$ cat src/rtl/sensor_adc_scanner.sv
// Periodic 4-channel SPI ADC scanner: one 24-bit mode-0 frame per channel,
// results published atomically once all four channels have been captured.
module sensor_adc_scanner #(
    parameter int unsigned CLK_DIV     = 25,
    parameter int unsigned SCAN_PERIOD = 800000
) (
    input  logic       clk,
    input  logic       rst,
    input  logic       en,
    input  logic       miso,
    output logic       sclk,
    output logic       mosi,
    output logic       cs_n,
    output logic [9:0] sen_ref,
    output logic [9:0] sen_1,
    output logic [9:0] sen_2,
    output logic [9:0] sen_3,
    output logic       ready,
    output logic       busy,
    output logic       overrun
);

    localparam int unsigned SAMPLE_W = 10;
    localparam int unsigned FRAME_W  = 24;
    localparam int unsigned NUM_CH   = 4;
    localparam int unsigned BIT_W    = $clog2(FRAME_W);
    localparam int unsigned DIV_W    = $clog2(CLK_DIV);
    localparam int unsigned TMR_W    = $clog2(SCAN_PERIOD);

    typedef enum logic [2:0] {
        IDLE,
        CS_SETUP,
        SHIFT,
        CS_HOLD,
        NEXT_CH,
        PUBLISH
    } state_t;

    state_t               state;
    logic [TMR_W-1:0]     tmr;
    logic [DIV_W-1:0]     div_cnt;
    logic [BIT_W-1:0]     bit_cnt;
    logic [1:0]           ch;
    logic [SAMPLE_W-1:0]  shreg;
    logic [SAMPLE_W-1:0]  shadow [NUM_CH];
    logic                 tick_c;
    logic                 div_last_c;
    logic [FRAME_W-1:0]   frame_c;

    assign tick_c     = (tmr == TMR_W'(SCAN_PERIOD - 1));
    assign div_last_c = (div_cnt == DIV_W'(CLK_DIV - 1));
    // Command word, bit 0 of the frame is the vector MSB: start, single-ended, channel.
    assign frame_c    = {7'b0, 2'b11, 1'b0, ch, 12'b0};

    // Free-running scan period timer.
    always_ff @(posedge clk or negedge rst) begin
        if (!rst) begin
            tmr <= '0;
        end else if (tick_c) begin
            tmr <= '0;
        end else begin
            tmr <= tmr + TMR_W'(1);
        end
    end

    // Scan sequencer; every output is a register of this block.
    always_ff @(posedge clk or negedge rst) begin
        if (!rst) begin
            state   <= IDLE;
            div_cnt <= '0;
            bit_cnt <= '0;
            ch      <= '0;
            shreg   <= '0;
            sclk    <= 1'b0;
            mosi    <= 1'b0;
            cs_n    <= 1'b1;
            ready   <= 1'b0;
            busy    <= 1'b0;
            overrun <= 1'b0;
            sen_ref <= '0;
            sen_1   <= '0;
            sen_2   <= '0;
            sen_3   <= '0;
            for (int unsigned i = 0; i < NUM_CH; i++) begin
                shadow[i] <= '0;
            end
        end else begin
            ready <= 1'b0;
            // A tick landing on an active scan is dropped but remembered.
            if (tick_c && busy) begin
                overrun <= 1'b1;
            end
            case (state)
                IDLE: begin
                    if (tick_c && en) begin
                        state   <= CS_SETUP;
                        busy    <= 1'b1;
                        cs_n    <= 1'b0;
                        ch      <= '0;
                        div_cnt <= '0;
                    end
                end
                CS_SETUP: begin
                    if (div_last_c) begin
                        div_cnt <= '0;
                        bit_cnt <= '0;
                        mosi    <= frame_c[FRAME_W-1];
                        state   <= SHIFT;
                    end else begin
                        div_cnt <= div_cnt + DIV_W'(1);
                    end
                end
                SHIFT: begin
                    if (div_last_c) begin
                        div_cnt <= '0;
                        if (!sclk) begin
                            sclk  <= 1'b1;
                            shreg <= {shreg[SAMPLE_W-2:0], miso};
                        end else begin
                            sclk <= 1'b0;
                            if (bit_cnt == BIT_W'(FRAME_W - 1)) begin
                                cs_n  <= 1'b1;
                                mosi  <= 1'b0;
                                state <= CS_HOLD;
                            end else begin
                                bit_cnt <= bit_cnt + BIT_W'(1);
                                mosi    <= frame_c[BIT_W'(FRAME_W - 2) - bit_cnt];
                            end
                        end
                    end else begin
                        div_cnt <= div_cnt + DIV_W'(1);
                    end
                end
                CS_HOLD: begin
                    if (div_last_c) begin
                        div_cnt <= '0;
                        state   <= NEXT_CH;
                    end else begin
                        div_cnt <= div_cnt + DIV_W'(1);
                    end
                end
                NEXT_CH: begin
                    shadow[ch] <= shreg;
                    if (ch != 2'd3) begin
                        ch    <= ch + 2'd1;
                        cs_n  <= 1'b0;
                        state <= CS_SETUP;
                    end else begin
                        // Last channel goes straight to the outputs alongside the shadows.
                        sen_ref <= shadow[0];
                        sen_1   <= shadow[1];
                        sen_2   <= shadow[2];
                        sen_3   <= shreg;
                        ready   <= 1'b1;
                        state   <= PUBLISH;
                    end
                end
                PUBLISH: begin
                    busy  <= 1'b0;
                    state <= IDLE;
                end
                default: begin
                    state <= IDLE;
                end
            endcase
        end
    end

endmodule

$ cat config.mk
export PLATFORM = ihp-sg13g2
export DESIGN_NAME = sensor_adc_scanner
export DESIGN_NICKNAME = d
export VERILOG_FILES = /design/src/rtl/sensor_adc_scanner.sv
export SDC_FILE = /design/constraint.sdc
export NUM_CORES = 1
export LEC_CHECK = 0
export ABC_CLOCK_PERIOD_IN_PS = 2900
export BUFFER_PORTS_ARGS = -buffer_cell sg13g2_buf_4
export CAP_MARGIN = 20
export CORE_MARGIN = 25
export CORE_UTILIZATION = 30
export CTS_CLUSTER_DIAMETER = 100
export DETAILED_ROUTE_END_ITERATION = 6
export PLACE_DENSITY = 0.52
export SETUP_SLACK_MARGIN = 0.05
export SYNTH_ARGS = -nofsm -noshare
export SYNTH_HDL_FRONTEND = slang
export SYNTH_SLANG_ARGS = --single-unit
$ cat constraint.sdc
create_clock -name clk -period 2.9 [get_ports clk]
set_input_delay 0.145 -clock clk [delete_from_list [all_inputs] [get_ports clk]]
set_output_delay 0.145 -clock clk [all_outputs]
set_load 0.005 [all_outputs]
$ cat ihp-sg13g2_excerpts/config.mk
# Some lines of ihp-sg13g2/config.mk
# The design's config.mk overrides what is set with ?=.
export DONT_USE_CELLS += \
sg13g2_lgcp_1 \
sg13g2_sighold \
sg13g2_slgcp_1 \
sg13g2_dfrbp_2
export IO_PLACER_V ?= Metal2
export IO_PLACER_H ?= Metal3
export CORE_MARGIN ?= 17.5
export PLACE_DENSITY ?= 0.65
export MIN_ROUTING_LAYER    ?= Metal2
export MAX_ROUTING_LAYER    ?= Metal5
$ cat ihp-sg13g2_excerpts/tech.lef
# Some lines of ihp-sg13g2/lef/sg13g2_tech.lef
LAYER Metal2
  TYPE ROUTING ;
  DIRECTION VERTICAL ;
  PITCH 0.48 ;
  WIDTH 0.20 ;
END Metal2
LAYER Metal3
  TYPE ROUTING ;
  DIRECTION HORIZONTAL ;
  PITCH 0.42 ;
  WIDTH 0.20 ;
END Metal3
LAYER Metal4
  TYPE ROUTING ;
  DIRECTION VERTICAL ;
  PITCH 0.48 ;
  WIDTH 0.20 ;
END Metal4
LAYER Metal5
  TYPE ROUTING ;
  DIRECTION HORIZONTAL ;
  PITCH 0.42 ;
  WIDTH 0.20 ;
END Metal5
# Some lines of ihp-sg13g2/lef/sg13g2_stdcell.lef
SITE CoreSite
  CLASS CORE ;
  SIZE 0.48 BY 3.78 ;
END CoreSite
$ cat ihp-sg13g2_excerpts/setRC.tcl
# Some lines of ihp-sg13g2/setRC.tcl
# kohm/um and pF/um, for estimates until the routed wires are extracted.
set_layer_rc -layer Metal2 -resistance 2.53519E-03 -capacitance 1.69121E-04
set_layer_rc -layer Metal3 -resistance 1.54329E-03 -capacitance 1.82832E-04
set_layer_rc -layer Metal4 -resistance 6.31424E-04 -capacitance 1.66454E-04
set_layer_rc -layer Metal5 -resistance 6.84051E-04 -capacitance 8.57431E-05
set_wire_rc -signal -resistance 2.07259E-03 -capacitance 1.73072E-04
set_wire_rc -clock -resistance 2.48603E-03 -capacitance 1.44812E-04
$ cat ihp-sg13g2_excerpts/cells.lib
/* Excerpt of the cell library that the flow read, with its values unchanged. Cells: for some kinds
   of gate, the type with the most total area after synthesis of the first run. It also covers part
   of the worst setup path after synthesis of the first run. Delay tables are given for some arcs of
   that path, cut to the rows and columns near its slews and loads. The other tables are samples,
   cut to their first index points. Everything else is left out. */
/* ihp-sg13g2/lib/sg13g2_stdcell_typ_1p20V_25C.lib */
library (sg13g2_stdcell_typ_1p20V_25C) {
  delay_model : table_lookup;
  capacitive_load_unit (1,pf);
  leakage_power_unit : "1pW";
  time_unit : "1ns";
  voltage_unit : "1V";
  nom_temperature : 25;
  nom_voltage : 1.2;
  operating_conditions (sg13g2_stdcell_typ_1p20V_25C) {
    process : 1;
    temperature : 25;
    voltage : 1.2;
  }
  power_lut_template (POWER_7x7ds1) {
    variable_1 : input_transition_time;
    variable_2 : total_output_net_capacitance;
  }
  lu_table_template (TIMING_DELAY_7x7ds1) {
    variable_1 : input_net_transition;
    variable_2 : total_output_net_capacitance;
  }
  power_lut_template (passive_POWER_7x1ds1) {
    variable_1 : input_transition_time;
  }
  cell (sg13g2_and3_1) {
    area : 12.7008;
    pin (X) {
      direction : "output";
      function : "(A*B*C)";
      timing () {
        related_pin : "B";
        timing_sense : positive_unate;
        timing_type : combinational;
        cell_fall (TIMING_DELAY_7x7ds1) {
          index_1 ("0.0186, 0.0966");
          index_2 ("0.001, 0.0234, 0.039");
          values ( \
            "0.0656577, 0.1233, 0.158554", \
            "0.102498, 0.161188, 0.196473" \
          );
        }
      }
    }
    pin (A) {
      direction : "input";
      capacitance : 0.00253572;
    }
    pin (B) {
      direction : "input";
      capacitance : 0.00251441;
    }
    pin (C) {
      direction : "input";
      capacitance : 0.00252248;
    }
  }
  cell (sg13g2_buf_4) {
    area : 14.5152;
    pin (X) {
      direction : "output";
      function : "A";
      timing () {
        related_pin : "A";
        timing_sense : positive_unate;
        timing_type : combinational;
        cell_fall (TIMING_DELAY_7x7ds1) {
          index_1 ("0.0186, 0.0966, 0.174");
          index_2 ("0.001, 0.0936");
          values ( \
            "0.0624446, 0.126646", \
            "0.0998451, 0.165055", \
            "0.124525, 0.191821" \
          );
        }
      }
    }
    pin (A) {
      direction : "input";
      capacitance : 0.00370215;
    }
  }
  cell (sg13g2_buf_8) {
    area : 23.5872;
    pin (X) {
      direction : "output";
      function : "A";
      timing () {
        related_pin : "A";
        timing_sense : positive_unate;
        timing_type : combinational;
        cell_rise (TIMING_DELAY_7x7ds1) {
          index_1 ("0.0186, 0.0966, 0.174");
          index_2 ("0.001, 0.1872");
          values ( \
            "0.0558704, 0.128711", \
            "0.0936785, 0.167695", \
            "0.118276, 0.194256" \
          );
        }
      }
    }
    pin (A) {
      direction : "input";
      capacitance : 0.00856578;
    }
  }
  cell (sg13g2_dfrbpq_1) {
    area : 48.9888;
    cell_leakage_power : 510.516;
    pin (Q) {
      direction : "output";
      function : "IQ";
      timing () {
        related_pin : "CLK";
        timing_sense : non_unate;
        timing_type : rising_edge;
        cell_rise (TIMING_DELAY_7x7ds1) {
          index_1 ("0.0186, 0.0966, 0.174");
          index_2 ("0.001, 0.0234, 0.039");
          values ( \
            "0.156312, 0.221556, 0.264872", \
            "0.193883, 0.259702, 0.303134", \
            "0.219552, 0.28525, 0.328671" \
          );
        }
      }
    }
    pin (CLK) {
      direction : "input";
      capacitance : 0.00276968;
      internal_power () {
        rise_power (passive_POWER_7x1ds1) {
          index_1 ("0.0186, 0.0966");
          values ( \
            "0.0110468, 0.0106605" \
          );
        }
      }
    }
    pin (D) {
      direction : "input";
      capacitance : 0.00141962;
    }
    pin (RESET_B) {
      direction : "input";
      capacitance : 0.00508666;
    }
    ff (IQ,IQN) {
      clear : "RESET_B'";
      clocked_on : "CLK";
      next_state : "D";
    }
  }
  cell (sg13g2_mux2_1) {
    area : 18.144;
    cell_leakage_power : 246.339;
    pin (X) {
      direction : "output";
      function : "(!S*A0)+(S*A1)";
      internal_power () {
        related_pin : "S";
        rise_power (POWER_7x7ds1) {
          index_1 ("0.0186, 0.0966, 0.174");
          index_2 ("0.001, 0.0234, 0.039");
          values ( \
            "0.00907677, 0.00945737, 0.00948487", \
            "0.00898543, 0.00934673, 0.00940513", \
            "0.00895423, 0.00924473, 0.00930633" \
          );
        }
      }
    }
    pin (A0) {
      direction : "input";
      capacitance : 0.00278055;
    }
    pin (A1) {
      direction : "input";
      capacitance : 0.00288461;
    }
    pin (S) {
      direction : "input";
      capacitance : 0.00505031;
    }
  }
  cell (sg13g2_nand4_1) {
    area : 10.8864;
    pin (Y) {
      direction : "output";
      function : "!(A*B*C*D)";
      timing () {
        related_pin : "A";
        timing_sense : negative_unate;
        timing_type : combinational;
        cell_fall (TIMING_DELAY_7x7ds1) {
          index_1 ("0.0186, 0.0966");
          index_2 ("0.001, 0.0234");
          values ( \
            "0.0571422, 0.23621", \
            "0.0832838, 0.269501" \
          );
        }
      }
    }
    pin (A) {
      direction : "input";
      capacitance : 0.00287103;
    }
    pin (B) {
      direction : "input";
      capacitance : 0.00301034;
    }
    pin (C) {
      direction : "input";
      capacitance : 0.00302907;
    }
    pin (D) {
      direction : "input";
      capacitance : 0.00299934;
    }
  }
  cell (sg13g2_nor4_2) {
    area : 21.7728;
    pin (Y) {
      direction : "output";
      function : "!(A+B+C+D)";
      timing () {
        related_pin : "B";
        timing_sense : negative_unate;
        timing_type : combinational;
        cell_rise (TIMING_DELAY_7x7ds1) {
          index_1 ("0.0186, 0.0966, 0.174");
          index_2 ("0.001, 0.0468");
          values ( \
            "0.106402, 0.381209", \
            "0.131772, 0.407908", \
            "0.148284, 0.429142" \
          );
        }
      }
    }
    pin (A) {
      direction : "input";
      capacitance : 0.00575888;
    }
    pin (B) {
      direction : "input";
      capacitance : 0.00571716;
    }
    pin (C) {
      direction : "input";
      capacitance : 0.00567206;
    }
    pin (D) {
      direction : "input";
      capacitance : 0.00553397;
    }
  }
  cell (sg13g2_or4_1) {
    area : 14.5152;
    pin (X) {
      direction : "output";
      function : "(A+B+C+D)";
      timing () {
        related_pin : "A";
        timing_sense : positive_unate;
        timing_type : combinational;
        cell_fall (TIMING_DELAY_7x7ds1) {
          index_1 ("0.0186, 0.0966, 0.174");
          index_2 ("0.001, 0.0234, 0.039");
          values ( \
            "0.186325, 0.273292, 0.314355", \
            "0.21251, 0.299456, 0.341238", \
            "0.231399, 0.318971, 0.360401" \
          );
        }
      }
    }
    pin (A) {
      direction : "input";
      capacitance : 0.00258785;
    }
    pin (B) {
      direction : "input";
      capacitance : 0.00249715;
    }
    pin (C) {
      direction : "input";
      capacitance : 0.00246439;
    }
    pin (D) {
      direction : "input";
      capacitance : 0.00238229;
    }
  }
  cell (sg13g2_xnor2_1) {
    area : 14.5152;
    cell_leakage_power : 194.767;
    pin (Y) {
      direction : "output";
      function : "!(A^B)";
    }
    pin (A) {
      direction : "input";
      capacitance : 0.00562179;
    }
    pin (B) {
      direction : "input";
      capacitance : 0.00508831;
    }
  }
}
* Word-level counts from Yosys, hierarchy flattened
Index checks and enable logic that the tools add are counted.
W data, S select, Z words.
** Operators by class
- Add/subtract/negate cells :: 5
- Reduce and logical (&&, ||, !) cells :: 20
- Bitwise logic cells :: 3
- Equal/unequal tests :: 17
- Mux-type cells :: 41
- Order comparisons :: 3
** Operators with widths (count)
- $bwmux W40 :: 1
- $mux W5 :: 6
- $mux W3 :: 7
- $add A20 B1 Y20 const B :: 1
- $demux W10 S2 :: 1
- $eq A20 B20 Y1 const B :: 1
- $mux W20 :: 1
- $pmux W5 S2 :: 2
- $ne A2 B2 Y1 const B :: 9
- $pmux W3 S5 :: 1
- $mux W1 :: 14
- $reduce_and A6 Y1 :: 2
- $add A5 B1 Y5 const B :: 2
- $eq A5 B5 Y1 const B :: 2
- $mux W10 :: 1
- $reduce_and A2 Y1 :: 4
- $reduce_bool A2 Y1 :: 4
- $eq A3 B2 Y1 const B :: 2
- $eq A3 B3 Y1 const B :: 2
- $lt A5 B6 Y1 const B :: 1
- $reduce_and A3 Y1 :: 2
- $bmux W1 S5 :: 1
- $reduce_and A5 Y1 :: 1
- $sub A5 B5 Y5 const A :: 1
- other kinds (15) :: 20
** Storage, ports and cells
- Register bits :: 131
- Output and inout port bits :: 46
- Logic and storage cells :: 109
- Bits of input ports :: 4

* Logic depth before layout (Yosys ltp)
Gate-level depths: netlist of the first run.
- Depth in word-level cells :: 7
- Depth in mapped cells :: 7
- Gate-level depth less buffers :: 5

* Worst setup path before layout of the first run
No wires, ideal clock.
- Path type :: reg2reg
- Start point :: register tmr[0]
- End point :: register div_cnt[4]
- Slack :: 1.708 ns
- Data arrival time :: 1.058 ns
- Clock period less this slack :: 1.192 ns
- Cell stages (with the launch flop) :: 8
- Required time :: 2.765 ns
- Cell sequence :: dfrbpq_1 > buf_8 > nand4_1 > or2_1 > buf_4 > or4_1 > and3_1 > nor4_2
** Between the ends
- Cells in the longest elaborated chain, start to end :: 4
** RTL lines
- from (decl) :: line 40 : logic [TMR_W-1:0] tmr;
- from (signal assigned) :: line 62 : tmr <= tmr + TMR_W'(1);
- $eq A20 B20 Y1 :: line 50 : assign tick_c = (tmr == TMR_W'(SCAN_PERIOD - 1));
- $logic_and A1 B1 Y1 :: line 95 : if (tick_c && en) begin
- $ne A2 B2 Y1 (no source line)
- $reduce_and A2 Y1 (no source line)
- to (signal assigned) :: line 110 : div_cnt <= div_cnt + DIV_W'(1);
- to (signal assigned) :: line 131 : div_cnt <= div_cnt + DIV_W'(1);
- to (signal assigned) :: line 139 : div_cnt <= div_cnt + DIV_W'(1);
- to (decl) :: line 41 : logic [DIV_W-1:0] div_cnt;
No other way between the ends.
A chain may end at the register's enable or synchronous reset.

* Final worst setup path of the first run
- Start point :: register state[1]
- End point :: register shreg[7]
** Between the ends
- Cells in the longest elaborated chain, start to end :: 2
** RTL lines
- from (decl) :: line 39 : state_t state;
- from (signal assigned) :: line 69 : state <= IDLE;
- from (signal assigned) :: line 96 : state <= CS_SETUP;
- from (signal assigned) :: line 108 : state <= SHIFT;
- $eq A3 B2 Y1 :: line 93 : case (state)
- $reduce_and A3 Y1 (no source line)
- to (signal assigned) :: line 118 : shreg <= {shreg[SAMPLE_W-2:0], miso};
- to (decl) :: line 44 : logic [SAMPLE_W-1:0] shreg;
No other way between the ends.

* Use of the excerpt's cells after synthesis of the first run
** Cells by type
- dfrbpq_1 :: count 121, area of all instances 5927.6 µm²
- mux2_1 :: count 81, area of all instances 1469.7 µm²
- xnor2_1 :: count 14, area of all instances 203.2 µm²
- nand4_1 :: count 13, area of all instances 141.5 µm²
- buf_8 :: count 2, area of all instances 47.2 µm²
- buf_4 :: count 3, area of all instances 43.5 µm²
- nor4_2 :: count 2, area of all instances 43.5 µm²
- and3_1 :: count 2, area of all instances 25.4 µm²
- or4_1 :: count 1, area of all instances 14.5 µm²
- types not in the excerpt (22) :: count 170, area of all instances 1524.0 µm²
- total :: count 409, area of all instances 9440.2 µm²

* Cell delays on the worst setup path before layout of the first run
No wires, ideal clock.
** Launch
- Path type :: reg2reg
- Clock arrival at the launching flip-flop :: 0.0000 ns
** Arc by arc
- dfrbpq_1 :: timing arc CLK->Q, edge in and out rise->rise, input transition 0.0000 ns, load capacitance 0.0087 pF, arc delay 0.1698 ns, arrival at the output 0.1698 ns
- buf_8 :: timing arc A->X, edge in and out rise->rise, input transition 0.0467 ns, load capacitance 0.0198 pF, arc delay 0.0769 ns, arrival at the output 0.2467 ns
- nand4_1 :: timing arc A->Y, edge in and out rise->fall, input transition 0.0247 ns, load capacitance 0.0106 pF, arc delay 0.1360 ns, arrival at the output 0.3827 ns
- or2_1 :: timing arc A->X, edge in and out fall->fall, input transition 0.1543 ns, load capacitance 0.0036 pF, arc delay 0.1450 ns, arrival at the output 0.5276 ns
- buf_4 :: timing arc A->X, edge in and out fall->fall, input transition 0.0318 ns, load capacitance 0.0225 pF, arc delay 0.0838 ns, arrival at the output 0.6114 ns
- or4_1 :: timing arc A->X, edge in and out fall->fall, input transition 0.0324 ns, load capacitance 0.0111 pF, arc delay 0.2304 ns, arrival at the output 0.8417 ns
- and3_1 :: timing arc B->X, edge in and out fall->fall, input transition 0.0694 ns, load capacitance 0.0057 pF, arc delay 0.1020 ns, arrival at the output 0.9437 ns
- nor4_2 :: timing arc B->Y, edge in and out fall->rise, input transition 0.0339 ns, load capacitance 0.0014 pF, arc delay 0.1138 ns, arrival at the output 1.0576 ns
** At the end point
- Data arrival time :: 1.0576 ns
- Required time :: 2.7653 ns
- Slack :: 1.7078 ns

==> summary.md, run 1 <==
| Metric | Value |
|---|---|
| First-pass GRT wire length | 24,200 µm |
| Final WS setup | 1.29 ns |
| Worst-path cell chain | buf_1 > nor2b_1 > nor2b_1 > nand2_1 > nor2_1 > buf_1 > mux2_1 |
| Cell Rows | 46 |
| Critical setup path kind | reg -> reg |
| Worst-path maximum fanout | 8 |
| CTS Buffer Depth | 3 |
| Vias per cell | 6.21 |
| CP max stage cell | buf_1 |
| Die X | 227 µm |
| CTS sink count | 121 |
| Top-count cell post-synth | dfrbpq_1 |
| Largest net degree at the start of global routing | 17 |
| Max-fanout violation count | 1 |
| Vias in the first global route | 3,538 |
| Min Tclk post-route | about 1.6 ns |
| Pins Over Slew Limit | 0 |
| Top_reg_cell synth | dfrbpq_1 |
| Initial antenna violation count | 0 |
| Core Footprint | just over 30,000 µm² |
| Worst slew margin | 80.5% |
| CTS tree | done |
| Initial DRC Count | around 130 |
| Nets | 524 |
| FF+latch count, synth | around 120 |
| Die height | 227 µm |
| Critical Path Sink Type | register |
| Die ar. | about 52,000 µm² |
| Routed len/inst | 29.6 µm |
| Setup TNS | 0 ns |
| Post-layout util | 38.2% |
| Share of post-route cells with drive strength above 1 | 19.6% |
| Post-synth top area share | a little over three fifths |
| Via count | 3,259 |
| YS warnings | 1 |
| Diode count | 0 |
| Top cells by area, synth | dfrbpq_1, mux2_1, xnor2_1 |
| Synth Cell Area | 9440 µm² |
| Pre-CTS WS | around 1.3 ns |
| Root Buffer | buf_8 |
| GRT Overall Usage | approximately 4.2% |
| Final HPWL DP | ~11,000 µm |
| Area grow syn2layout | 24.2% |
| Boundary pin count | 50 |
| Fin. Hold Viols | 0 |
| Unique masters post-synth | 31 |
| Final setup violation count | 0 |
| Clk Latency, worst-skew pair | 0.37 ns |
| Antenna Violating Nets Remaining | 0 |
| Initial Util | 30.7% |
| Register area share after synthesis | 62.8% |
| Total Wirelength | 15,500 µm |
| Status | complete, but fails checks |
| Static Leak | 1280 nW |
| Slowest cell delay on critical path | 0.26 ns |
| Critical Path RT | 3.14 ns |
| F_max | a little over 600 MHz |
| Pre-antenna DRT Iters | 4 |
| HP Class | in -> reg |
| Clk pin slew, worst setup/hold paths | 0.02 ns |
| VDD IR-drop max | about 6.0 mV |
| Multi-input combinational cell area | roughly 3200 µm² |
| N_taps | 0 |
| Startpoint Class | register |
| Filler cells | 1,849 |
| Max Cap Violations | 0 |
| Syn avg cell area | 23.1 µm² |
| GPL Wtd Cong | roughly 0.50 |
| Final period util | 55.5% |
| Top Family by Delay on Critical Path | simple AND/OR/NAND/NOR gates |
| Least-Margin Pin Slew | 0.488 ns |
| Post-synthesis cell count | 409 |
| Violated checks | max-fanout violations |
| H-Tree Depth | 5 |
| Syn nets | between 400 and 500 |
| Total grt overflow | 0 |
| Cell taking the most area after synthesis | dfrbpq_1 |
| Worst Path Buf+Inv | 2 |
| TritonCTS buffer count | 49 |
| Seq. cell area | 5930 µm² |
| Pwr Density | 388 nW/µm² |
| Most instantiated cells after synthesis | dfrbpq_1, mux2_1, nand2_1, nor2_1, a21oi_1 |
| RSZ-0062 raised after global routing | false |
| Worst-case clock skew | 0.00903 ns |
| PortBufs | 49 |
| Remaining DRCs | 0 |
| Critical Path AT | 1.85 ns |
## cells by family after synthesis
logic type / count (synthesis) / share of synthesized area [%]
flip-flops: 121 / 62.8
multiplexers: 81 / 15.6
buffers and inverters: 37 / 3.34
AND/OR/NAND/NOR: 116 / 11.7
XOR/XNOR: 20 / 3.08
AO/OA/AOI/OAI: 34 / 3.54
## placed cells by master, fill, tap and decap left out, types with 3 or more instances in the layout
cell type and n:
buf_4 49, o21ai_1 11, buf_16 16, nor3_1 7
nor2b_1 10, nand2_1 19, a21oi_1 15, xor2_1 6
xnor2_1 14, and2_1 8, a21o_1 6, nand2b_1 11
dfrbpq_1 121, buf_8 33, nor2_1 19, or3_1 4
nand4_1 13, nand3_1 8, inv_1 19, buf_1 34
and4_1 3, mux2_1 81
## sequential cells by signal (all words and copies together) (netlist names), 2 cells and up
name and flops:
div_cnt 5, sen_ref 10, sen_2 10, tmr 20, state 3, ch 2
sen_3 10, sen_1 10, shadow 30, bit_cnt 5, shreg 10
## through the flow
| stage | hold slack (ns) | power [mW] | area, µm² | std cells |
|---|---|---|---|---|
| after detailed placement | 0.282 | 2.29 | 10100 | 467 |
| after global placement | 0.280 | 2.29 | 10100 | 467 |
| final | 0.211 | 4.55 | 11700 | 525 |
| after floorplan | 0.242 | 2.26 | 9440 | 409 |
| after CTS | 0.186 | 4.57 | 11700 | 525 |
| after global routing | 0.197 | 4.67 | 11700 | 525 |
## layout make-up
class / count / area share (%)
Clock buffer: 49 / 12.8
Timing Repair Buffer: 85 / 8.45
Inverter: 12 / 0.557
Clock inverter: 7 / 0.325
Sequential cell: 121 / 50.6
Multi-Input combinational cell: 251 / 27.3
## power by group
part / internal (mW) / switching (mW) / total [mW]
registers: 2.24 / 0.000778 / 2.24
clock network: 1.64 / 0.633 / 2.27
logic: 0.00733 / 0.0233 / 0.0307
total: 3.89 / 0.657 / 4.55
## metal layers
layer   vias up  routed length, µm  track usage [%]  share of wire [%]
Metal1     1748                  -                -                  -
Metal2     1486               7870             9.45                 51
Metal3       25               7580             7.40                 49
Metal4        0                 90                0               0.58
Metal5        -                  0                0                  0
## what timing repair did
| item | in CTS | in global routing |
|---|---|---|
| hold endpoints to repair | 4 | 0 |
| hold buffers | 2 | 0 |
| gates resized for setup | 0 | 0 |
| setup buffers | 0 | 0 |
## tightest hold or removal path: stages
cell and delay [ns]:
buf_4 0.06, nand4_1 0.04, or4_1 0.11, a21o_1 0.12, a21oi_1 0.06
## final timing paths
kind,startpoint,endpoint,slack [ns],cells after the start
max reg2reg,state[1]$_DFFE_PN0P_,shreg[7]$_DFFE_PN0P_,1.29,7
min in group asynchronous,rst,bit_cnt[3]$_DFFE_PN0P_,0.37,2
max,state[1]$_DFFE_PN0P_,shreg[7]$_DFFE_PN0P_,1.29,7
max in group asynchronous,rst,sen_1[5]$_DFFE_PN0P_,1.75,5
min reg2reg,tmr[9]$_DFF_PN0_,tmr[9]$_DFF_PN0_,0.28,1
min,en,div_cnt[3]$_DFFE_PN0P_,0.21,5
(Power assumes the default switching activity.)
==> inputs of run 2 (changes only) <==
--- a/config.mk
+++ b/config.mk
@@ -5,7 +5,7 @@
 export SDC_FILE = /design/constraint.sdc
 export NUM_CORES = 1
 export LEC_CHECK = 0
-export ABC_CLOCK_PERIOD_IN_PS = 2900
+export ABC_CLOCK_PERIOD_IN_PS = 1580
 export BUFFER_PORTS_ARGS = -buffer_cell sg13g2_buf_4
 export CAP_MARGIN = 20
 export CORE_MARGIN = 25
==> constraint.sdc (replaced) <==
create_clock -name clk -period 1.58 [get_ports clk]
set_input_delay 0.079 -clock clk [delete_from_list [all_inputs] [get_ports clk]]
set_output_delay 0.079 -clock clk [all_outputs]
set_load 0.005 [all_outputs]
==> run 2 against run 1 <==
Register-to-register slack got worse by 1.1 ns. The flow still finishes with violations (max-fanout violations). Sequential cell count did not move. Sequential power grew 84%. Critical endpoint is now div_cnt[4]$_DFFE_PN0P_. Via count increased by 0.18%. Cell area increased by 0.73%. Global-route usage up 0.17 points.
==> summary.md, run 2 (same netlist as run 1, synthesis figures left out) <==
| Metric | Value |
|---|---|
| Final HPWL DP | 11,500 µm (was 11,100 µm) |
| Nets | 534 (was 524) |
| Antenna Violating Nets Remaining | 0 (unchanged) |
| Setup TNS | 0 ns (unchanged) |
| Finished Cell Area | 11,800 µm² (was 11,700 µm²) |
| Combinational fraction of design power | 0.7% (about the same) |
| Cell Rows | 46 (unchanged) |
| Commonest non-fill, non-tap cell in the layout | dfrbpq_1 (unchanged) |
| Filler cells | 1,859 (was 1,849) |
| Max-fanout violation count | 1 (unchanged) |
| Pre-antenna DRT Iters | 4 (unchanged) |
| DR WL Metal3 | 7870 µm (was 7580 µm) |
| H-Tree Depth | 5 (unchanged) |
| Status | complete, but fails checks (unchanged) |
| N_taps | 0 (unchanged) |
| Violated checks | max-fanout violations (unchanged) |
| Worst-path maximum fanout | 6 (was 8) |
| Core Footprint | 30,700 µm² (unchanged) |
| Multi-input combinational cell area | 3200 µm² (unchanged) |
| Sequential power share | 49.2% (was 49.4%) |
| Max reg flops | 30 (unchanged) |
| Root Buffer | buf_8 (unchanged) |
| Largest net degree at the start of global routing | 17 (unchanged) |
| Vias per cell | 6.10 (was 6.21) |
| Clock network power share | 50.1% (was 50.0%) |
| Diode count | 0 (unchanged) |
| Pwr Density | 709 nW/µm² (was 388 nW/µm²) |
| CTS Buffer Depth | 3 (unchanged) |
| Die height | 227 µm (unchanged) |
| VDD IR-drop max | 6.74 mV (was 6.01 mV) |
| F_max | 741 MHz (was 621 MHz) |
| Biggest register | shadow (unchanged) |
| Internal | 7.14 mW (was 3.89 mW) |
| Initial DRC Count | 144 (was 126) |
| Min Tclk post-route | 1.35 ns (was 1.61 ns) |
| GRT Overall Usage | 4.33% (was 4.17%) |
| Initial antenna violation count | 0 (unchanged) |
| Total grt overflow | 0 (unchanged) |
| Leading cell types in the layout, fill and taps excluded | dfrbpq_1, mux2_1, buf_4 (unchanged) |
| Final setup violation count | 0 (unchanged) |
| Clk Latency, worst-skew pair | 0.37 ns (about the same) |
| Least-Margin Pin Slew | 0.353 ns (was 0.488 ns) |
| Area grow syn2layout | 25.1% (was 24.2%) |
| Psw | 1.23 mW (was 0.657 mW) |
| Sw Ratio | 14.7% (was 14.4%) |
| CTS tree | done (unchanged) |
| Via count | 3,265 (was 3,259) |
| Largest registers | shadow (30), tmr (20) (unchanged) |
| Metal2 wire length | 8190 µm (was 7870 µm) |
| Critical setup path kind | reg -> reg (unchanged) |
| Share of post-route cells with drive strength above 1 | 20.0% (was 19.6%) |
| Critical Path RT | 1.80 ns (was 3.14 ns) |
| CTS sink count | 121 (unchanged) |
| Worst slew margin | 85.9% (was 80.5%) |
| Fin. Hold Viols | 0 (unchanged) |
| Critical Path AT | 1.57 ns (was 1.85 ns) |
| Pins Over Slew Limit | 0 (unchanged) |
| Post_cts resized | 0 (unchanged) |
| Fin Hold WS | 0.139 ns (was 0.211 ns) |
| Remaining DRCs | 0 (unchanged) |
| PortBufs | 49 (unchanged) |
| Vias in the first global route | 3,616 (was 3,538) |
| Static Leak | 1270 nW (was 1280 nW) |
| Die ar. | 51,700 µm² (unchanged) |
| Total Wirelength | 16,200 µm (was 15,500 µm) |
| Initial Util | 30.7% (unchanged) |
| TritonCTS buffer count | 49 (unchanged) |
| Die X | 227 µm (unchanged) |
| Final WS setup | 0.231 ns (was 1.29 ns) |
| Routed len/inst | 30.2 µm (was 29.6 µm) |
| Metal4 Wirelength | 119 µm (was 90 µm) |
| Placed Instance Area | 10,200 µm² (was 10,100 µm²) |
| Startpoint Class | register (unchanged) |
| Seq. cell area | 5930 µm² (unchanged) |
| Post-CTS Setup Inserts | 0 (unchanged) |
| Clk pin slew, worst setup/hold paths | 0.02 ns (about the same) |
| Pre-CTS WS | 0.239 ns (was 1.26 ns) |
| Boundary pin count | 50 (unchanged) |
| Final period util | 85.4% (was 55.5%) |
| Worst-case clock skew | 0.00779 ns (was 0.00903 ns) |
| Max Cap Violations | 0 (unchanged) |
| Critical Path Sink Type | register (unchanged) |
| HP Class | in -> reg (unchanged) |
| Post-layout util | 38.4% (was 38.2%) |
| RSZ-0062 raised after global routing | false (unchanged) |
| First-pass GRT wire length | 25,200 µm (was 24,200 µm) |
| GPL Wtd Cong | 0.504 (about the same) |
run 2: cell types whose count changed in the layout (fill, tap and decap cells not counted), sizes merged:
cell  delta
buf     +10
run 2: per-layer routing:
metal	GRT usage, %	share of wire [%]	up-vias
Metal2	9.96	51	1482
Metal5	0	0	-
Metal4	0	0.74	0
Metal1	-	-	1759
Metal3	7.59	49	24
run 2: worst max-delay path, stage by stage, from the launching register on:
cell	delay [ns]
dfrbpq_1	0.23
nand4_1	0.21
or2_1	0.23
or4_1	0.29
and3_1	0.12
nor4_2	0.13
run 2: area by class of cell:
cell class              count  area share [%]
repair buffers             95            9.11
clock buffers              49            12.7
multi-input cells         251            27.1
inverters                  12           0.553
flip-flops and latches    121            50.2
clock inverters             7           0.323
run 2: repair_timing:
item                       4_1_cts  5_1_grt
hold buffers                     2        0
setup endpoints to repair        0        0
hold endpoints to repair         3        0
run 2: stage by stage:
| step | instances | power [mW] |
|---|---|---|
| 4_1_cts | 535 | 8.43 |
| 6_report | 535 | 8.38 |
| 3_5_place_dp | 477 | 4.21 |
| 5_1_grt | 535 | 8.59 |
| 3_3_place_gp | 477 | 4.21 |
| 2_1_floorplan | 409 | 4.15 |
run 2: worst paths after layout:
| check | depth (start not counted) | to | slack [ns] | start |
|---|---|---|---|---|
| min in group asynchronous | 2 | shreg[0]$_DFFE_PN0P_ | 0.30 | rst |
| hold reg to reg | 1 | tmr[14]$_DFF_PN0_ | 0.29 | tmr[14]$_DFF_PN0_ |
| setup / recovery | 5 | div_cnt[4]$_DFFE_PN0P_ | 0.23 | tmr[1]$_DFF_PN0_ |
| setup reg to reg | 5 | div_cnt[4]$_DFFE_PN0P_ | 0.23 | tmr[1]$_DFF_PN0_ |
| hold / removal | 5 | div_cnt[1]$_DFFE_PN0P_ | 0.14 | en |
| max in group asynchronous | 4 | sen_3[0]$_DFFE_PN0P_ | 0.74 | rst |
run 2: power by group through the flow:
stage | Clock (mW) | Combinational, mW | Sequential (mW)
after CTS | 4.24 | 0.0622 | 4.12
final | 4.20 | 0.0594 | 4.12
after floorplan | 0 | 0.00117 | 4.15
after global routing | 4.41 | 0.0672 | 4.12
after detailed placement | 0 | 0.0584 | 4.15
after global placement | 0 | 0.0572 | 4.15
==> inputs of run 3 (changes only) <==
--- a/config.mk
+++ b/config.mk
@@ -5,14 +5,14 @@
 export SDC_FILE = /design/constraint.sdc
 export NUM_CORES = 1
 export LEC_CHECK = 0
-export ABC_CLOCK_PERIOD_IN_PS = 1580
+export ABC_CLOCK_PERIOD_IN_PS = 1100
 export BUFFER_PORTS_ARGS = -buffer_cell sg13g2_buf_4
 export CAP_MARGIN = 20
 export CORE_MARGIN = 25
 export CORE_UTILIZATION = 30
 export CTS_CLUSTER_DIAMETER = 100
 export DETAILED_ROUTE_END_ITERATION = 6
-export PLACE_DENSITY = 0.52
+export PLACE_DENSITY = 0.54
 export SETUP_SLACK_MARGIN = 0.05
 export SYNTH_ARGS = -nofsm -noshare
 export SYNTH_HDL_FRONTEND = slang
==> constraint.sdc (replaced) <==
create_clock -name clk -period 1.1 [get_ports clk]
set_input_delay 0.055 -clock clk [delete_from_list [all_inputs] [get_ports clk]]
set_output_delay 0.055 -clock clk [all_outputs]
set_load 0.005 [all_outputs]
==> run 3 against run 2 <==
The run still ends with max-fanout violations unresolved. Cell count up 15%. Critical path type unchanged. Register-to-register slack got worse by 0.20 ns. Wire length rose by 1.7%. Maximum frequency rose by 26%. Total power grew 43%. Largest power group unchanged.
==> summary.md, run 3 (same netlist as run 1, synthesis figures left out) <==
| Metric | Value |
|---|---|
| Worst slew margin | 90.8% (was 85.9%) |
| Core Footprint | 30,700 µm² (unchanged) |
| Clk Latency, worst-skew pair | 0.36 ns (was 0.37 ns) |
| DR WL Metal3 | 7400 µm (was 7870 µm) |
| Commonest non-fill, non-tap cell in the layout | dfrbpq_1 (unchanged) |
| Worst-path maximum fanout | 3 (was 6) |
| Critical setup path kind | reg -> reg (unchanged) |
| Vias in the first global route | 3,793 (was 3,616) |
| Path depth of the worst reg2reg path | 6 (was 5) |
| Metal4 Wirelength | 118 µm (was 119 µm) |
| Setup TNS | 0 ns (unchanged) |
| Boundary pin count | 50 (unchanged) |
| GPL Wtd Cong | 0.513 (was 0.504) |
| Violated checks | max-fanout violations (unchanged) |
| Remaining DRCs | 0 (unchanged) |
| Final HPWL DP | 11,900 µm (was 11,500 µm) |
| Seq. cell area | 5950 µm² (was 5930 µm²) |
| Pwr Density | 923 nW/µm² (was 709 nW/µm²) |
| Routed len/inst | 26.7 µm (was 30.2 µm) |
| Largest registers | shadow (30), tmr (20) (unchanged) |
| Multi-input combinational cell area | 3360 µm² (was 3200 µm²) |
| Reg2reg setup slack | 0.03 ns (was 0.23 ns) |
| CTS Buffer Depth | 3 (unchanged) |
| Cell Rows | 46 (unchanged) |
| Pins Over Slew Limit | 0 (unchanged) |
| Pre-antenna DRT Iters | 4 (unchanged) |
| Worst-path cell chain | nand4_1 > or2_1 > nor4_2 > buf_1 > nand2b_1 > a22oi_1 (was nand4_1 > or2_1 > or4_1 > and3_1 > nor4_2) |
| CP max stage cell | dfrbpq_2 (was or4_1) |
| Initial antenna violation count | 0 (unchanged) |
| Fin. Hold Viols | 0 (unchanged) |
| Critical Path Sink Type | register (unchanged) |
| Hold_sp | en (unchanged) |
| Total grt overflow | 0 (unchanged) |
| Total Wirelength | 16,400 µm (was 16,200 µm) |
| Root Buffer | buf_8 (unchanged) |
| Filler cells | 1,784 (was 1,859) |
| CTS sink count | 121 (unchanged) |
| Startpoint Class | register (unchanged) |
| Max Cap Violations | 0 (unchanged) |
| Worst-case clock skew | 0.00463 ns (was 0.00779 ns) |
| Die X | 227 µm (unchanged) |
| Die ar. | 51,700 µm² (unchanged) |
| Static Leak | 1220 nW (was 1270 nW) |
| Nets | 616 (was 534) |
| Area grow syn2layout | 37.7% (was 25.1%) |
| Least-Margin Pin Slew | 0.231 ns (was 0.353 ns) |
| Via count | 3,583 (was 3,265) |
| Vias per cell | 5.81 (was 6.10) |
| R2r startpoint | tmr[0]$_DFF_PN0_ (was tmr[1]$_DFF_PN0_) |
| Diode count | 0 (unchanged) |
| Initial DRC Count | 126 (was 144) |
| Critical Path RT | 1.34 ns (was 1.80 ns) |
| N_taps | 0 (unchanged) |
| Worst hold path stage count | 6 (was 5) |
| End point of the worst hold path | busy$_DFFE_PN0P_ (was div_cnt[1]$_DFFE_PN0P_) |
| Min Tclk post-route | 1.07 ns (was 1.35 ns) |
| PortBufs | 49 (unchanged) |
| GRT Overall Usage | 4.31% (was 4.33%) |
| Share of post-route cells with drive strength above 1 | 30.6% (was 20.0%) |
| Die height | 227 µm (unchanged) |
| CTS tree | done (unchanged) |
| Post-layout util | 42.3% (was 38.4%) |
| Antenna Violating Nets Remaining | 0 (unchanged) |
| Clk pin slew, worst setup/hold paths | 0.02 ns (about the same) |
| Status | complete, but fails checks (unchanged) |
| Max reg flops | 30 (unchanged) |
| Worst reg2reg path endpoint | div_cnt[0]$_DFFE_PN0P_ (was div_cnt[4]$_DFFE_PN0P_) |
| Biggest register | shadow (unchanged) |
| Max-fanout violation count | 1 (unchanged) |
| HP Class | in -> reg (unchanged) |
| RSZ-0062 raised after global routing | true (was false) |
| Slowest cell delay on critical path | 0.19 ns (was 0.29 ns) |
| Metal2 wire length | 8920 µm (was 8190 µm) |
| H-Tree Depth | 5 (unchanged) |
| Leading cell types in the layout, fill and taps excluded | dfrbpq_1, buf_1, mux2_1 (was dfrbpq_1, mux2_1, buf_4) |
| VDD IR-drop max | 9.29 mV (was 6.74 mV) |
| TritonCTS buffer count | 49 (unchanged) |
| Initial Util | 30.7% (unchanged) |
| Critical Path AT | 1.31 ns (was 1.57 ns) |
| Largest net degree at the start of global routing | 17 (unchanged) |
| Final period util | 97.5% (was 85.4%) |
| F_max | 932 MHz (was 741 MHz) |
| Final setup violation count | 0 (unchanged) |
| First-pass GRT wire length | 25,400 µm (was 25,200 µm) |
run 3: cell types whose count changed in the layout (fill, tap and decap cells not counted), sizes merged:
cell / previous run / this run
buf: 142 / 224
run 3: how the worst max path moves through the flow:
stage | start | end | slack [ns]
6_report | tmr[0]$_DFF_PN0_ | div_cnt[0]$_DFFE_PN0P_ | 0.03
3_5_place_dp | state[2]$_DFFE_PN0P_ | shadow[13]$_DFFE_PN0P_ | -0.08
2_1_floorplan | tmr[0]$_DFF_PN0_ | ch[0]$_DFFE_PN0P_ | -0.01
4_1_cts | tmr[12]$_DFF_PN0_ | ch[0]$_DFFE_PN0P_ | 0.01
3_3_place_gp | state[2]$_DFFE_PN0P_ | shadow[10]$_DFFE_PN0P_ | -0.02
5_1_grt | tmr[2]$_DFF_PN0_ | cs_n$_DFFE_PN1P_ | -0.06
run 3: power by group:
group | total [mW] | internal, mW | switching, mW
Clock | 5.99 | 4.32 | 1.67
Sequential | 5.92 | 5.92 | 0.00183
Combinational | 0.0925 | 0.0291 | 0.0633
run 3: critical path, delay by kind of cell (launching register included):
| kind | cells | cell delay (ns) |
|---|---|---|
| AOI/OAI and AO/OA | 1 | 0.08 |
| buffers and inverters | 1 | 0.10 |
| DFF | 1 | 0.19 |
| and+or+nand+nor | 4 | 0.57 |
run 3: repair_timing:
| action | CTS | global route |
|---|---|---|
| hold buffers | 2 | 0 |
| hold endpoints to repair | 9 | 0 |
| gates resized for setup | 17 | 59 |
| endpoints found under the setup margin | 89 | 90 |
| setup buffers | 10 | 28 |
| pin swaps | 12 | 28 |
run 3: through the flow:
step	hold slack [ns]	cell area [µm²]	power [mW]	instances	setup WS [ns]
6_report	0.105	13000	12.0	617	0.0273
5_1_grt	0.115	13000	12.3	617	-0.0640
4_1_cts	0.0792	12400	12.1	590	0.0104
3_3_place_gp	0.258	10700	6.05	522	-0.0222
3_5_place_dp	0.256	10700	6.05	522	-0.0787
2_1_floorplan	0.152	9450	5.97	409	-0.0112
run 3: final cells by class:
| class | instances | share of cell area, % |
|---|---|---|
| flip-flops and latches | 121 | 45.8 |
| multi-input cells | 251 | 25.8 |
| inverters | 12 | 0.516 |
| clock inverters | 7 | 0.293 |
| clock buffers | 49 | 11.6 |
| repair buffers | 177 | 16.0 |
run 3: routing by layer:
layer	share of wire, %	track usage (%)
Metal3	45	7.19
Metal4	0.72	0
Metal2	54	10.4
Metal5	0.030	0
